File: src/rtl/ghost_position_commit_if.sv
// rtl/ghost_position_commit_if.sv - ghost controller <-> position commit stage link
//
// Purpose: carries the controller's step proposal into the commit stage and
//          the committed position/direction back to the controller.
// Signals:
//   move_tick        one-cycle step request
//   next_x, next_y   proposed pixel position
//   ghost_direction  proposed direction
//   x, y             committed ghost position
//   dir_out          direction of the last committed step
//   blocked          one-cycle pulse when a proposal was rejected
interface ghost_position_commit_if #(
    parameter int XW = 10,
    parameter int YW = 9
);
    logic          move_tick;
    logic [XW-1:0] next_x;
    logic [YW-1:0] next_y;
    logic [1:0]    ghost_direction;
    logic [XW-1:0] x;
    logic [YW-1:0] y;
    logic [1:0]    dir_out;
    logic          blocked;

    modport master (
        output move_tick, next_x, next_y, ghost_direction,
        input  x, y, dir_out, blocked
    );

    modport slave (
        input  move_tick, next_x, next_y, ghost_direction,
        output x, y, dir_out, blocked
    );
endinterface

File: src/rtl/ghost_position_commit.sv
// rtl/ghost_position_commit.sv - validates and commits ghost steps, handles capture and respawn
//
// Purpose: latches a proposed step on move_tick, checks it against tile
//          alignment, playfield bounds and the wall map, commits accepted
//          steps, detects contact with Pac-Man and runs the respawn hold.
// Ports:
//   clk_i, reset_i     clock, synchronous active-high reset
//   mv                 step proposal in / committed position out (slave)
//   pacman_x_i/_y_i    current Pac-Man position
//   tilemap_walls_i    wall bit per tile, index row*COLS+col
//   caught_o           one-cycle pulse on contact
//   respawning_o       high during the respawn hold
//   tick_overrun_o     sticky: a tick arrived while CHECK/COMMIT was busy
module ghost_position_commit #(
    parameter int TILE_SIZE     = 20,
    parameter int COLS          = 32,
    parameter int ROWS          = 24,
    parameter int START_X       = 600,
    parameter int START_Y       = 320,
    parameter int RESPAWN_TICKS = 60,
    parameter int WIDTH         = COLS * TILE_SIZE,
    parameter int HEIGHT        = ROWS * TILE_SIZE
) (
    input  logic                        clk_i,
    input  logic                        reset_i,
    ghost_position_commit_if.slave      mv,
    input  logic [$clog2(WIDTH)-1:0]    pacman_x_i,
    input  logic [$clog2(HEIGHT)-1:0]   pacman_y_i,
    input  logic [ROWS*COLS-1:0]        tilemap_walls_i,
    output logic                        caught_o,
    output logic                        respawning_o,
    output logic                        tick_overrun_o
);
    localparam int XW = $clog2(WIDTH);
    localparam int YW = $clog2(HEIGHT);
    localparam int IW = $clog2(ROWS * COLS);

    localparam logic [1:0] DIR_UP    = 2'd0;
    localparam logic [1:0] DIR_DOWN  = 2'd1;
    localparam logic [1:0] DIR_LEFT  = 2'd2;
    localparam logic [1:0] DIR_RIGHT = 2'd3;

    typedef enum logic [1:0] {S_IDLE, S_CHECK, S_COMMIT, S_RESPAWN} state_t;

    state_t        state_q, state_d;
    logic [XW-1:0] prop_x_q, prop_x_d, x_q, x_d;
    logic [YW-1:0] prop_y_q, prop_y_d, y_q, y_d;
    logic [1:0]    prop_dir_q, prop_dir_d, dir_q, dir_d;
    logic          blocked_q, blocked_d;
    logic          caught_q, caught_d;
    logic          overrun_q, overrun_d;
    logic [7:0]    cnt_q, cnt_d;

    // Tile lookup for the latched proposal; constant divisors keep it one cycle.
    logic [XW-1:0] col_c;
    logic [YW-1:0] row_c;
    logic [IW-1:0] tile_idx;
    logic          aligned, in_range, wall_hit, reject, contact;

    always_comb begin
        col_c    = prop_x_q / XW'(TILE_SIZE);
        row_c    = prop_y_q / YW'(TILE_SIZE);
        aligned  = (prop_x_q % XW'(TILE_SIZE) == '0) && (prop_y_q % YW'(TILE_SIZE) == '0);
        in_range = (col_c < XW'(COLS)) && (row_c < YW'(ROWS));
        // Index is only meaningful when in range; the wall bit is masked otherwise.
        tile_idx = IW'(row_c) * IW'(COLS) + IW'(col_c);
        wall_hit = in_range && tilemap_walls_i[tile_idx];
        reject   = !aligned || !in_range || wall_hit;
        contact  = (x_q == pacman_x_i) && (y_q == pacman_y_i);
    end

    always_comb begin
        state_d    = state_q;
        prop_x_d   = prop_x_q;
        prop_y_d   = prop_y_q;
        prop_dir_d = prop_dir_q;
        x_d        = x_q;
        y_d        = y_q;
        dir_d      = dir_q;
        blocked_d  = 1'b0;
        caught_d   = 1'b0;
        overrun_d  = overrun_q;
        cnt_d      = cnt_q;
        case (state_q)
            S_IDLE: begin
                // Contact wins over a same-cycle tick; that tick is simply discarded.
                if (contact) begin
                    caught_d = 1'b1;
                    cnt_d    = 8'(RESPAWN_TICKS);
                    state_d  = S_RESPAWN;
                end else if (mv.move_tick) begin
                    prop_x_d   = mv.next_x;
                    prop_y_d   = mv.next_y;
                    prop_dir_d = mv.ghost_direction;
                    state_d    = S_CHECK;
                end
            end
            S_CHECK: begin
                if (mv.move_tick) overrun_d = 1'b1;
                if (reject) begin
                    blocked_d = 1'b1;
                    state_d   = S_IDLE;
                end else begin
                    state_d = S_COMMIT;
                end
            end
            S_COMMIT: begin
                if (mv.move_tick) overrun_d = 1'b1;
                x_d     = prop_x_q;
                y_d     = prop_y_q;
                dir_d   = prop_dir_q;
                state_d = S_IDLE;
            end
            S_RESPAWN: begin
                if (mv.move_tick) begin
                    if (cnt_q <= 8'd1) begin
                        cnt_d   = 8'd0;
                        x_d     = XW'(START_X);
                        y_d     = YW'(START_Y);
                        dir_d   = DIR_DOWN;
                        state_d = S_IDLE;
                    end else begin
                        cnt_d = cnt_q - 8'd1;
                    end
                end
            end
            default: state_d = S_IDLE;
        endcase
    end

    always_ff @(posedge clk_i) begin
        if (reset_i) begin
            state_q    <= S_IDLE;
            prop_x_q   <= '0;
            prop_y_q   <= '0;
            prop_dir_q <= DIR_UP;
            x_q        <= XW'(START_X);
            y_q        <= YW'(START_Y);
            dir_q      <= DIR_DOWN;
            blocked_q  <= 1'b0;
            caught_q   <= 1'b0;
            overrun_q  <= 1'b0;
            cnt_q      <= 8'd0;
        end else begin
            state_q    <= state_d;
            prop_x_q   <= prop_x_d;
            prop_y_q   <= prop_y_d;
            prop_dir_q <= prop_dir_d;
            x_q        <= x_d;
            y_q        <= y_d;
            dir_q      <= dir_d;
            blocked_q  <= blocked_d;
            caught_q   <= caught_d;
            overrun_q  <= overrun_d;
            cnt_q      <= cnt_d;
        end
    end

    assign mv.x           = x_q;
    assign mv.y           = y_q;
    assign mv.dir_out     = dir_q;
    assign mv.blocked     = blocked_q;
    assign caught_o       = caught_q;
    assign respawning_o   = (state_q == S_RESPAWN);
    assign tick_overrun_o = overrun_q;

    // DIR_LEFT/DIR_RIGHT document the encoding; only DIR_UP/DIR_DOWN are used here.
    logic unused_dirs;
    assign unused_dirs = ^{DIR_LEFT, DIR_RIGHT};
endmodule

File: src/flat_wrapper.sv
// flat-port wrapper written by rule: the top's interface ports become plain ports
module ghost_position_commit_flat 
#(
    parameter int TILE_SIZE     = 20,
    parameter int COLS          = 32,
    parameter int ROWS          = 24,
    parameter int START_X       = 600,
    parameter int START_Y       = 320,
    parameter int RESPAWN_TICKS = 60,
    parameter int WIDTH         = COLS * TILE_SIZE,
    parameter int HEIGHT        = ROWS * TILE_SIZE
)
  (clk_i, reset_i, pacman_x_i, pacman_y_i, tilemap_walls_i, caught_o, respawning_o, tick_overrun_o, mv_move_tick, mv_next_x, mv_next_y, mv_ghost_direction, mv_x, mv_y, mv_dir_out, mv_blocked);
  ghost_position_commit_if #(.XW(10), .YW(9)) mv_i ();
  input  logic clk_i;
  input  logic reset_i;
  input  logic [$clog2(WIDTH)-1:0] pacman_x_i;
  input  logic [$clog2(HEIGHT)-1:0] pacman_y_i;
  input  logic [ROWS*COLS-1:0] tilemap_walls_i;
  output logic caught_o;
  output logic respawning_o;
  output logic tick_overrun_o;
  input wire logic [$bits(mv_i.move_tick)-1:0] mv_move_tick;
  input wire logic [$bits(mv_i.next_x)-1:0] mv_next_x;
  input wire logic [$bits(mv_i.next_y)-1:0] mv_next_y;
  input wire logic [$bits(mv_i.ghost_direction)-1:0] mv_ghost_direction;
  output wire logic [$bits(mv_i.x)-1:0] mv_x;
  output wire logic [$bits(mv_i.y)-1:0] mv_y;
  output wire logic [$bits(mv_i.dir_out)-1:0] mv_dir_out;
  output wire logic [$bits(mv_i.blocked)-1:0] mv_blocked;
  assign mv_i.move_tick = mv_move_tick;
  assign mv_i.next_x = mv_next_x;
  assign mv_i.next_y = mv_next_y;
  assign mv_i.ghost_direction = mv_ghost_direction;
  assign mv_x = mv_i.x;
  assign mv_y = mv_i.y;
  assign mv_dir_out = mv_i.dir_out;
  assign mv_blocked = mv_i.blocked;
  ghost_position_commit #(.TILE_SIZE(TILE_SIZE), .COLS(COLS), .ROWS(ROWS), .START_X(START_X), .START_Y(START_Y), .RESPAWN_TICKS(RESPAWN_TICKS), .WIDTH(WIDTH), .HEIGHT(HEIGHT)) u_core (.clk_i(clk_i), .reset_i(reset_i), .mv(mv_i), .pacman_x_i(pacman_x_i), .pacman_y_i(pacman_y_i), .tilemap_walls_i(tilemap_walls_i), .caught_o(caught_o), .respawning_o(respawning_o), .tick_overrun_o(tick_overrun_o));
endmodule
File: config.mk
export PLATFORM = ihp-sg13g2
export DESIGN_NAME = ghost_position_commit_flat
export DESIGN_NICKNAME = d
export VERILOG_FILES = /design/src/rtl/ghost_position_commit_if.sv /design/src/rtl/ghost_position_commit.sv /design/src/flat_wrapper.sv
export SDC_FILE = /design/constraint.sdc
export NUM_CORES = 1
export LEC_CHECK = 0
export BUFFER_PORTS_ARGS = -buffer_cell sg13g2_buf_2
export CORE_ASPECT_RATIO = 1.75
export CORE_MARGIN = 20
export CORE_UTILIZATION = 24
export CTS_BUF_LIST = sg13g2_buf_16
export CTS_CLUSTER_DIAMETER = 40
export CTS_CLUSTER_SIZE = 5
export DETAILED_ROUTE_END_ITERATION = 16
export PLACE_DENSITY = 0.55
export SYNTH_ARGS = -nofsm -noshare
export SYNTH_HDL_FRONTEND = slang
export SYNTH_SLANG_ARGS = --single-unit
File: constraint.sdc
create_clock -name clk_i -period 2.9 [get_ports clk_i]
set_clock_uncertainty 0.2 [all_clocks]
set_input_delay 0.435 -clock clk_i [delete_from_list [all_inputs] [get_ports clk_i]]
set_output_delay 0.435 -clock clk_i [all_outputs]
set_load 0.01 [all_outputs]
Word-level counts from Yosys, hierarchy flattened
Cells that the tools add are included.
Widths: inputs -> output; s select.
{"block": "op_classes", "add_sub_neg": 2, "n_mul": 0, "div_mod_pow": 4, "magnitude_cmp": 4, "eq_ne": 9, "n_shift": 0, "mux": 23, "n_bitwise": 3, "reduce_logical": 21}
{"op": "$mux 8", "n": 3}
{"op": "$mux 10", "n": 2}
{"op": "$pmux 10 s2", "n": 1}
{"op": "$mux 9", "n": 2}
{"op": "$pmux 9 s2", "n": 1}
{"op": "$pmux 8 s2", "n": 1}
{"op": "$mux 2", "n": 7}
{"op": "$reduce_and 3->1", "n": 4}
{"op": "$lt 10x11->1 const B", "n": 1}
{"op": "$add 10x10->10", "n": 1}
{"op": "$bmux 1 s10", "n": 1}
{"op": "$div 10x5->10 const B", "n": 1}
{"op": "$eq 10x10->1", "n": 1}
{"op": "$logic_not 10->1", "n": 1}
{"op": "$lt 10x6->1 const B", "n": 1}
{"op": "$mod 10x5->10 const B", "n": 1}
{"op": "$div 9x5->9 const B", "n": 1}
{"op": "$eq 9x9->1", "n": 1}
{"op": "$logic_not 9->1", "n": 1}
{"op": "$lt 9x5->1 const B", "n": 1}
{"op": "$mod 9x5->9 const B", "n": 1}
{"op": "$le 8x1->1 const B", "n": 1}
{"op": "$pmux 2 s4", "n": 1}
{"op": "$sub 8x1->8 const B", "n": 1}
{"op": "14 further kinds", "n": 29}
{"block": "totals", "reg_bits": 55, "latch_bits": 0, "ramBits": 0, "mem_bits_ro": 0, "in_bits": 811, "word_cells": 77, "memories": 0}

Depth between registers and ports, before layout
Gate-level depths: netlist of the first run.
{"block": "logic_depth", "depth_word": 8, "mapped_depth": 22, "ltp_nobuf": 14}

Worst setup path after synthesis of the first run
No wires, ideal clock.
{"block": "synth_timing", "path_kind": "reg-to-reg", "startpoint": "register u_core.prop_x_q[5]", "endpoint": "register u_core.state_q[1]", "setup_time_ns": 0.120, "t_arrival_ns": 2.411, "required_time_ns": 2.580, "path_slack_ns": 0.169, "path_stages_with_launch": 18, "path_buffers": 8, "period_less_slack_ns": 2.731, "path_cell_list": "dfrbpq_1 > buf_8 > buf_8 > buf_8 > buf_2 > nor3_1 > nand3b_1 > and4_1 > buf_4 > buf_8 > buf_4 > buf_4 > mux4_1 > mux4_1 > a21oi_1 > nand4_1 > a221oi_1 > and4_1"}
{"block": "synth_via", "elab_chain_len": 8, "elab_cells_between_ends": 16}
{"item": "start: declaration", "line_no": "ghost_position_commit.sv:46", "source": "logic [XW-1:0] prop_x_q, prop_x_d, x_q, x_d;"}
{"item": "start signal: assignment", "line_no": "ghost_position_commit.sv:146", "source": "prop_x_q <= prop_x_d;"}
{"item": "$div 10x5->10 or $mod 10x5->10 (tied branches)", "line_no": "ghost_position_commit.sv:61, ghost_position_commit.sv:63"}
{"item": "$add 10x10->10 (tied with other cells)", "line_no": "ghost_position_commit.sv:66", "source": "tile_idx = IW'(row_c) * IW'(COLS) + IW'(col_c);"}
{"item": "$bmux 1 s10 (tied with other cells)", "line_no": "ghost_position_commit.sv:67", "source": "wall_hit = in_range && tilemap_walls_i[tile_idx];"}
{"item": "$mux 1 (implied by the code) or $logic_not 1->1 (tied branches)", "line_no": "ghost_position_commit.sv:67, ghost_position_commit.sv:68"}
{"item": "$logic_and 1x1->1 or $logic_or 1x1->1 (tied branches)", "line_no": "ghost_position_commit.sv:67, ghost_position_commit.sv:68"}
{"item": "$logic_or 1x1->1 (*)", "line_no": "ghost_position_commit.sv:68", "source": "reject = !aligned || !in_range || wall_hit;"}
{"item": "$mux 2 (*)", "line_no": "ghost_position_commit.sv:100", "source": "if (reject) begin"}
{"item": "$pmux 2 s4 (*)", "line_no": "ghost_position_commit.sv:84", "source": "case (state_q)"}
{"item": "end signal: assignment", "line_no": "ghost_position_commit.sv:145", "source": "state_q <= state_d;"}
{"item": "end: declaration", "line_no": "ghost_position_commit.sv:45", "source": "state_t state_q, state_d;"}
Mark *: on every way between the ends. The rest lies on a longest branch, timed or not. The select of a mux whose other input is x is not followed.
A chain may end at the register's enable or synchronous reset.

Worst setup path in the final report of the first run
{"block": "layout_timing", "startpoint": "register u_core.prop_x_q[9]", "endpoint": "register u_core.state_q[1]"}
The elaborated chain is that of the path after synthesis.

==> flow_summary.yaml, run 1 <==
sta:
  worst_pin_slew_ps: 481.7
  rsz0062_at_grt: "yes"
  final.min_clock_period_ps: 3095
  final-hold-violation-count: 0
  drv_fanout: 0
  fin_crit_sh_pct: 106.7
  slew_headroom_pct: 80.79
  fmax_ghz: 0.3231
  setup_viol: 2
  drv_slew: 0
  worst_slack_ps: -195.0
logic_synthesis:
  synth_comb_area_leader: "multiplexers"
  synth_area_sq_mm: 0.02051
  avgSynthCellArea_sq_um: 16.06
  synth_cells: 1277
  synth.distinct_cells: 39
  synth_top_cell_area_share_pct: 30.29
  synthSimpleGateAreaFrac_pct: 21.15
  synth_common_cells: "163 x mux4_1, 113 x nor2_1, 86 x mux2_1"
  yosysMostFrequentCell: "mux4_1"
  synthMuxAreaShare_pct: 37.90
  ys.flop_type: "dfrbpq_1"
  synth_seq_cells: 55
  synth_xor_area_share_pct: 2.477
  netlist_top_cells_area: "mux4_1 30%, dfrbpq_1 13%, mux2_1 7.6%"
  yosysSeqAreaShare_pct: 13.14
  synth_compound_area_share_pct: 13.29
  synth_warnings: 1
  synth_top_area_cell: "mux4_1"
status:
  status: "finished, violations left"
  violations: "negative setup slack"
finish:
  seq_area_sq_mm: 0.002703
  syn_to_final_growth_pct: 50.73
  fillCellCount: 5576
  multi_input_area_sq_mm: 0.01548
  fin_nets: 3198
  drive_above_1_share_pct: 43.84
grt:
  grt_overflow: 0
  grt_antenna_before_repair: 1
  grt_pass1_vias: 15770
  track_usage_pct: 12.48
  grt_max_degree: 9
  grt_pass1_wl_microns: 148100
floorplanning:
  initial_core_util_pct: 24.33
  core_area_sq_mm: 0.08430
  tap_cells: 0
  design.die.area_sq_mm: 0.1114
  io_pins: 836
  die_w_microns: 261.0
  die_h_microns: 426.7
  row_count: 101
routing:
  finalWirelength_microns: 110700
  wl_per_cell_microns: 46.37
  post-route-drc-count: 0
  via_count: 15610
  drt-vias-per-instance: 6.538
  dr.pass1.iters: 5
  antenna_left: 0
  dr.first_iter.drc_count: 1116
placement:
  dpl.hpwl_microns: 100200
  pre_cts_slack_ps: -251.7
  gp_congestion: 0.7286
  numPortBuffers: 835
critical_path:
  cp-end-kind: "register"
  rr_worst_depth: 21
  required_ps: 2750
  cp-start-kind: "register"
  reg2reg_slack_ps: -190
  rr_startpoint: "u_core.prop_x_q[9]"
  worstSetupPathType: "register to register"
  r2r_end: "u_core.state_q[1]"
  worstPathArrival_ps: 2950
  crit_fanout: 7
clock_tree:
  cts.sink_count: 55
  clockBufferDepth: 2
  path_clk_slew_ps: 30
  cts_hold_buf: 0
  cts_made_buffers: 9
  htreeDepth: 3
  clkLatencyLatePin_ps: 170
  cts_tree: "built"
  cts_root_buf: "buf_16"
job:
  cap_violations: 0
worst_hold_path:
  holdCritPathClass: "register to register"
  holdPathStages: 2
  holdPathEnd: "u_core.cnt_q[7]"
  hold_start: "u_core.cnt_q[7]"
power_and_ir_drop:
  leakagePower_nw: 3529
  report.power.total_mw: 6.748
  vdd_drop_max_mv: 8.592
  power.density_mw_per_mm2: 218.3
==> final cells by class <==
class	count	area share, %
clock buffers	9	1.321
diodes	1	0.01761
flip-flops and latches	55	8.746
multi-input cells	1025	50.06
inverters	22	0.4226
tie cells	55	1.291
clock inverters	1	0.01761
repair buffers	1219	38.12
==> per-stage QoR <==
stage / TNS, ps / instance area, sq um / instances / utilization [%] / hold slack [ps]
after CTS: -316.1 / 30810 / 2380 / 36.55 / 78.08
final: -356.2 / 30910 / 2387 / 36.67 / 78.20
after global placement: -483.2 / 30040 / 2348 / 35.64 / 65.38
after global routing: -738.1 / 30910 / 2387 / 36.67 / 88.54
after floorplan: 0 / 20900 / 1331 / - / 49.45
after detailed placement: -428.0 / 30040 / 2348 / 35.64 / 71.01
==> sequential cells by signal (all words and copies together) (netlist names) <==
name                   count
u_core.prop_x_q           10
u_core.tick_overrun_o      1
u_core.caught_o            1
u_core.mv.dir_out          2
u_core.prop_dir_q          2
u_core.cnt_q               8
u_core.prop_y_q            9
u_core.state_q             2
u_core.mv.blocked          1
u_core.mv.y                9
u_core.mv.x               10
==> timing repair <==
action	4_1_cts	5_1_grt
setup buffers	23	6
setup endpoints to repair	2	2
endpoints found under the hold margin	0	0
cloned	0	0
gates resized for setup	35	10
pin swaps	32	13
==> critical path, stage by stage (launching register included) <==
cell and delay, ps:
dfrbpq_2 200, nand2b_2 150, buf_1 90, buf_1 70, nor2_1 100, a221oi_1 140, o21ai_1 190, nor2_2 80
or2_1 130, buf_1 100, buf_8 90, buf_2 90, o21ai_1 100, nand4_1 240, a21oi_1 140, buf_2 100
o21ai_1 80, nand4_1 90, nand4_1 120, a221oi_1 190, buf_2 130, and4_1 150
==> routing by layer <==
layer	track usage, %	vias to the layer above	wire length, microns
Metal1	-	7297	-
Metal2	29.82	7591	53820
Metal3	20.32	705	50870
Metal4	0.8141	14	5922
Metal5	0	-	71
==> cells in the final DEF, fill, tap and decap left out, types with 3 or more instances in the layout <==
cell type,netlist,final
buf_2,35,904
buf_1,61,224
mux4_1,163,163
nor2_1,113,110
mux2_1,86,85
nand2_1,77,77
o21ai_1,75,75
a21oi_1,73,71
nand3_1,61,61
buf_8,35,60
tiehi,1,55
dfrbpq_1,55,50
and2_1,49,49
nor3_1,50,49
a22oi_1,47,47
a221oi_1,46,46
nand4_1,32,32
xnor2_1,31,31
buf_4,39,28
inv_1,18,19
nor4_1,22,15
a21o_1,15,13
nand2b_1,15,12
buf_16,4,12
nor2b_1,12,11
nand3b_1,11,11
and4_1,9,9
nor4_2,2,9
or2_1,8,8
and3_1,7,7
nor2_2,4,7
dfrbpq_2,0,5
xor2_1,4,4
nor2b_2,3,4
inv_2,3,3
a21o_2,1,3
nand2b_2,0,3
or3_1,4,3
or4_1,3,3
==> worst max-delay path by stage <==
stage / start / endpoint / slack (ps) / depth (start not counted)
detailed placement: u_core.prop_x_q[9] / u_core.state_q[1] / -250 / 16
finish: u_core.prop_x_q[9] / u_core.state_q[1] / -190 / 21
CTS: u_core.prop_x_q[9] / u_core.state_q[1] / -180 / 19
global placement: u_core.prop_x_q[9] / u_core.state_q[1] / -290 / 16
floorplan: u_core.prop_x_q[5] / u_core.state_q[1] / 170 / 17
global route: u_core.prop_y_q[5] / u_core.state_q[1] / -390 / 18
==> cell families after synthesis <==
kind of cell | count (synthesis)
and+or+nand+nor | 484
other | 1
buffers and inverters | 196
xor gates and xnor gates | 35
DFF | 55
muxes | 249
AOI/OAI and AO/OA | 257
==> where the power goes <==
group | internal (mW) | switching, mW
Combinational | 2.69 | 2.25
Clock | 0.452 | 0.233
Sequential | 1.08 | 0.0356
Total | 4.22 | 2.52
(Power assumes the default switching activity.)
==> run 2, diff against run 1 <==
==> constraint.sdc (replaced) <==
create_clock -name clk_i -period 2.65 [get_ports clk_i]
set_clock_uncertainty 0.2 [all_clocks]
set_input_delay 0.3975 -clock clk_i [delete_from_list [all_inputs] [get_ports clk_i]]
set_output_delay 0.3975 -clock clk_i [all_outputs]
set_load 0.01 [all_outputs]
==> run 2 against run 1 <==
  * The flow still finishes with violations (negative setup slack)
  * Fmax decreased by 2.7%
  * Utilization is 0.89 points higher
  * Register-to-register slack got worse by 340 ps
==> flow_summary.yaml, run 2 (synthesized netlist as in run 1, its figures left out) <==
grt:
  grt_antenna_before_repair: 1
  grt_pass1_vias: 16370
  track_usage_pct: 12.77
  grt_overflow: 0
  grt_max_degree: 9
  grt_pass1_wl_microns: 151500
critical_path:
  cp-end-kind: "register"
  critPathMaxStageDelay_ps: 260
  worstPathArrival_ps: 3030
  crit_fanout: 8
  required_ps: 2500
  cp_slowest_cell: "a221oi_1"
  rr_worst_depth: 23
  path_cells: "nand2b_2, buf_8, buf_2, buf_2, buf_1, a21o_1, nand3_1, and4_2, buf_8, buf_16, buf_8, buf_8, buf_1, nor2_1, o21ai_1, nand4_1, a22oi_1, buf_2, a21o_1, nand4_1, a221oi_1, buf_2, and4_1"
  cp-start-kind: "register"
  worstSetupPathType: "register to register"
clock_tree:
  cts_made_buffers: 9
  cts_root_buf: "buf_16"
  cts.sink_count: 55
  htreeDepth: 3
  path_clk_slew_ps: 20
  cts_hold_buf: 0
  clockBufferDepth: 2
  cts_tree: "built"
  clkLatencyLatePin_ps: 170
status:
  status: "finished, violations left"
  violations: "negative setup slack"
floorplanning:
  die_h_microns: 426.7
  io_pins: 836
  design.die.area_sq_mm: 0.1114
  row_count: 101
  initial_core_util_pct: 24.33
  core_area_sq_mm: 0.08430
  tap_cells: 0
  die_w_microns: 261.0
placement:
  gp_congestion: 0.7156
  numPortBuffers: 835
  dp.cells: 2441
  placed_area_sq_mm: 0.03058
  dpl.hpwl_microns: 102700
sta:
  final.min_clock_period_ps: 3180
  drv_fanout: 0
  worst_pin_slew_ps: 413.2
  whs_ps: 80.28
  drv_slew: 0
  worst_slack_ps: -530.0
  final-hold-violation-count: 0
  slew_headroom_pct: 83.52
  rsz0062_at_grt: "yes"
  fmax_ghz: 0.3145
  fin_crit_sh_pct: 120.0
  setup_viol: 2
worst_hold_path:
  holdPathStages: 2
  holdCritPathClass: "register to register"
power_and_ir_drop:
  p_sw_share_pct: 37.42
  leakagePower_nw: 3495
  vdd_drop_max_mv: 5.939
  intPower_mw: 4.638
  clkPwrFrac_pct: 10.0
  power.density_mw_per_mm2: 234.3
  power_frac_seq_pct: 16.4
  p_comb_share_pct: 73.6
  switching_power_mw: 2.776
routing:
  drt-vias-per-instance: 6.476
  dr.pass1.iters: 4
  finalWirelength_microns: 112700
  post-route-drc-count: 0
  wl_per_cell_microns: 45.27
  via_count: 16120
  antenna_left: 0
  dr.first_iter.drc_count: 1224
finish:
  antenna-diode-count: 0
  instances_no_fill: 2490
  drive_above_1_share_pct: 42.81
  fillCellCount: 5545
  final_cell_mix: "926 x buf_2, 305 x buf_1, 163 x mux4_1"
  fin_nets: 3302
  postLayoutCellArea_sq_mm: 0.03166
  syn_to_final_growth_pct: 54.40
  fin_util_pct: 37.56
  final_common_cell: "buf_2"
job:
  cap_violations: 0
-- run 2: changes by cell type in the layout (fill, tap and decap cells not counted), sizes merged --
cell and change:
antennanp -1, buf +104
-- run 2: stage by stage --
step	total power, mW	setup TNS, ps	setup WS [ps]
after floorplan	4.542	0	2.785
after global placement	6.434	-1160	-636.0
after detailed placement	6.467	-1191	-654.7
after CTS	7.369	-930.0	-494.9
after global routing	7.794	-1387	-719.9
final	7.418	-1009	-530.0
-- run 2: final cells by class --
class | count | area, sq um | area share (%)
multi-input combinational | 1025 | 15420 | 48.69
timing repair buffer | 1323 | 12600 | 39.79
sequential | 55 | 2705 | 8.543
clock buffer | 9 | 408.2 | 1.289
tie | 55 | 399.2 | 1.261
inverter | 22 | 130.6 | 0.4126
clock inverter | 1 | 5.443 | 0.01719
-- run 2: timing repair --
| item | 4_1_cts | 5_1_grt |
|---|---|---|
| pin swaps | 34 | 19 |
| endpoints found under the hold margin | 0 | 0 |
| setup buffers | 32 | 10 |
| endpoints found under the setup margin | 2 | 2 |
| resized for setup | 48 | 17 |
-- run 2: path summary, 6_finish.rpt --
path / from / endpoint / slack [ps]
setup / recovery: u_core.prop_x_q[9] / u_core.state_q[1] / -530
hold / removal: u_core.tick_overrun_o / u_core.tick_overrun_o / 80
setup reg to reg: u_core.prop_x_q[9] / u_core.state_q[1] / -530
hold reg to reg: u_core.tick_overrun_o / u_core.tick_overrun_o / 80
-- run 2: worst max-delay path: cells and delay by family (launching register included) --
kind	cells	cell delay [ps]
buf+inv	11	1070
simple gates	7	890
compound gates	5	680
flops	1	190
-- run 2: layer usage --
metal	up-vias	track usage [%]	routed length, microns
Metal1	7510	-	-
Metal2	7797	30.45	53760
Metal3	809	20.82	51990
Metal4	8	0.8180	6949
Metal5	-	0	30
-- run 2: power groups by stage --
stage,logic (mW),registers (mW),clock network [mW]
4_1_cts,5.40,1.22,0.749
5_1_grt,5.80,1.23,0.771
3_5_place_dp,5.24,1.23,0
2_1_floorplan,3.33,1.21,0
6_report,5.46,1.22,0.741
3_3_place_gp,5.21,1.22,0
==> run 3, diff against run 2 <==
--- a/config.mk
+++ b/config.mk
@@ -14,6 +14,7 @@
 export CTS_CLUSTER_SIZE = 5
 export DETAILED_ROUTE_END_ITERATION = 16
 export PLACE_DENSITY = 0.55
+export SETUP_SLACK_MARGIN = 0.5
 export SYNTH_ARGS = -nofsm -noshare
 export SYNTH_HDL_FRONTEND = slang
 export SYNTH_SLANG_ARGS = --single-unit
==> run 3 against run 2 <==
  * The run still ends with negative setup slack unresolved
  * Fmax is 2.3% lower
  * Cell count is 1.7% higher
  * Flip-flop and latch count stayed put
  * Non-clock buffer count is 36 higher
  * Clock power is 3.2% higher
  * Worst setup slack worse by 75 ps
  * Sequential share of layout area is 0.24 points lower
  * Largest power group unchanged
  * Highest routed layer unchanged
==> flow_summary.yaml, run 3 (synthesized netlist as in run 1, its figures left out) <==
sta:
  worst_slack_ps: -605.3
  final.min_clock_period_ps: 3255
  slew_headroom_pct: 82.25
  drv_fanout: 0
  setup_viol: 2
  worst_pin_slew_ps: 445.1
  fin_crit_sh_pct: 122.8
  final-hold-violation-count: 0
  rsz0062_at_grt: "yes"
  drv_slew: 0
  fmax_ghz: 0.3072
  whs_ps: 70.15
grt:
  grt_pass1_vias: 16520
  track_usage_pct: 12.89
  grt_antenna_before_repair: 1
  grt_overflow: 0
  grt_pass1_wl_microns: 152500
  grt_max_degree: 9
critical_path:
  rr_worst_depth: 18
  worstSetupPathType: "register to register"
  reg2reg_slack_ps: -610
  cp-end-kind: "register"
  r2r_end: "u_core.state_q[1]"
  crit_path_start: "u_core.prop_x_q[8]"
  cp-endpoint: "u_core.state_q[1]"
  crit_fanout: 6
  worstPathArrival_ps: 3110
  required_ps: 2500
  cp-start-kind: "register"
  rr_startpoint: "u_core.prop_x_q[8]"
placement:
  dp.cells: 2460
  gp_congestion: 0.7295
  numPortBuffers: 835
  pre_cts_slack_ps: -927.0
  dpl.hpwl_microns: 102900
routing:
  wl_per_cell_microns: 45.08
  finalWirelength_microns: 114100
  dr.first_iter.drc_count: 1243
  dr_wl_metal4_microns: 6855
  antenna_left: 0
  drt-vias-per-instance: 6.432
  dr.max_layer_used: "Metal5"
  via_count: 16290
  wl_metal3_microns: 52020
  wl_metal2_microns: 55100
  dr.pass1.iters: 5
  post-route-drc-count: 0
finish:
  drive_above_1_share_pct: 44.00
  fin_nets: 3338
  syn_to_final_growth_pct: 59.12
  seq_area_sq_mm: 0.002711
  antenna-diode-count: 0
  final_common_cell: "buf_2"
  instances_no_fill: 2532
  fillCellCount: 5453
  multi_input_area_sq_mm: 0.01548
  final_cell_mix: "939 x buf_2, 306 x buf_1, 163 x mux4_1"
floorplanning:
  row_count: 101
  die_h_microns: 426.7
  die_w_microns: 261.0
  initial_core_util_pct: 24.33
  tap_cells: 0
  core_area_sq_mm: 0.08430
  io_pins: 836
  design.die.area_sq_mm: 0.1114
clock_tree:
  cts_root_buf: "buf_16"
  cts_made_buffers: 9
  htreeDepth: 3
  cts_tree: "built"
  clockBufferDepth: 2
  cts.sink_count: 55
  cts_hold_buf: 0
  clkLatencyLatePin_ps: 170
  path_clk_slew_ps: 30
power_and_ir_drop:
  vdd_drop_max_mv: 4.830
  power.density_mw_per_mm2: 239.4
  leakagePower_nw: 3463
job:
  cap_violations: 0
status:
  violations: "negative setup slack"
  status: "finished, violations left"
worst_hold_path:
  holdCritPathClass: "register to register"
[run 3: how the worst min path moves through the flow]
stage | start | end | slack [ps] | depth (start not counted)
2_1_floorplan | u_core.cnt_q[7] | u_core.cnt_q[7] | 50 | 2
3_5_place_dp | u_core.cnt_q[7] | u_core.cnt_q[7] | 60 | 2
6_report | u_core.cnt_q[7] | u_core.cnt_q[7] | 70 | 2
3_3_place_gp | u_core.cnt_q[7] | u_core.cnt_q[7] | 70 | 2
5_1_grt | u_core.cnt_q[7] | u_core.cnt_q[7] | 90 | 2
4_1_cts | u_core.cnt_q[7] | u_core.cnt_q[7] | 70 | 2
[run 3: through the flow]
| stage | TNS, ps | utilization (%) | cell area (sq um) | total power, mW |
|---|---|---|---|---|
| floorplan | 0 | - | 20980 | 4.556 |
| global placement | -1219 | 36.87 | 31080 | 6.668 |
| CTS | -1011 | 38.30 | 32290 | 7.697 |
| detailed placement | -1761 | 36.91 | 31120 | 6.712 |
| global route | -1433 | 38.71 | 32630 | 8.207 |
| finish | -1178 | 38.71 | 32630 | 7.814 |
[run 3: routing by layer]
layer / GRT usage, % / vias to the layer above
Metal5: 0.05847 / -
Metal4: 0.8679 / 12
Metal3: 20.72 / 804
Metal2: 31.03 / 7881
Metal1: - / 7589
[run 3: where the power goes]
part	internal, mW	switching [mW]
Sequential	1.18	0.0397
Clock	0.502	0.260
Combinational	3.25	2.57
Total	4.94	2.87
[run 3: timing repair]
item,CTS,global route
cloned,0,0
resized for setup,68,29
pin swaps,39,40
endpoints found under the setup margin,2,9
setup buffers,41,15
endpoints found under the hold margin,0,0
[run 3: worst max-delay path, stage by stage, from the launching register on]
cell	delay [ps]
dfrbpq_2	220
nor2b_2	170
buf_1	120
a21oi_1	80
a22oi_1	120
nand2_1	80
o21ai_1	190
buf_1	120
buf_1	70
nand2_2	40
a221oi_1	380
nand2_1	120
a221oi_1	110
a221oi_1	200
a221oi_1	290
a21oi_1	150
a221oi_1	200
buf_2	150
and4_1	140
[run 3: area by class of cell]
class,instances,share of cell area [%]
clock buffers,9,1.251
tie cells,55,1.223
repair buffers,1359,41.28
flip-flops and latches,55,8.307
inverters,22,0.4003
clock inverters,7,0.1168
multi-input cells,1025,47.42
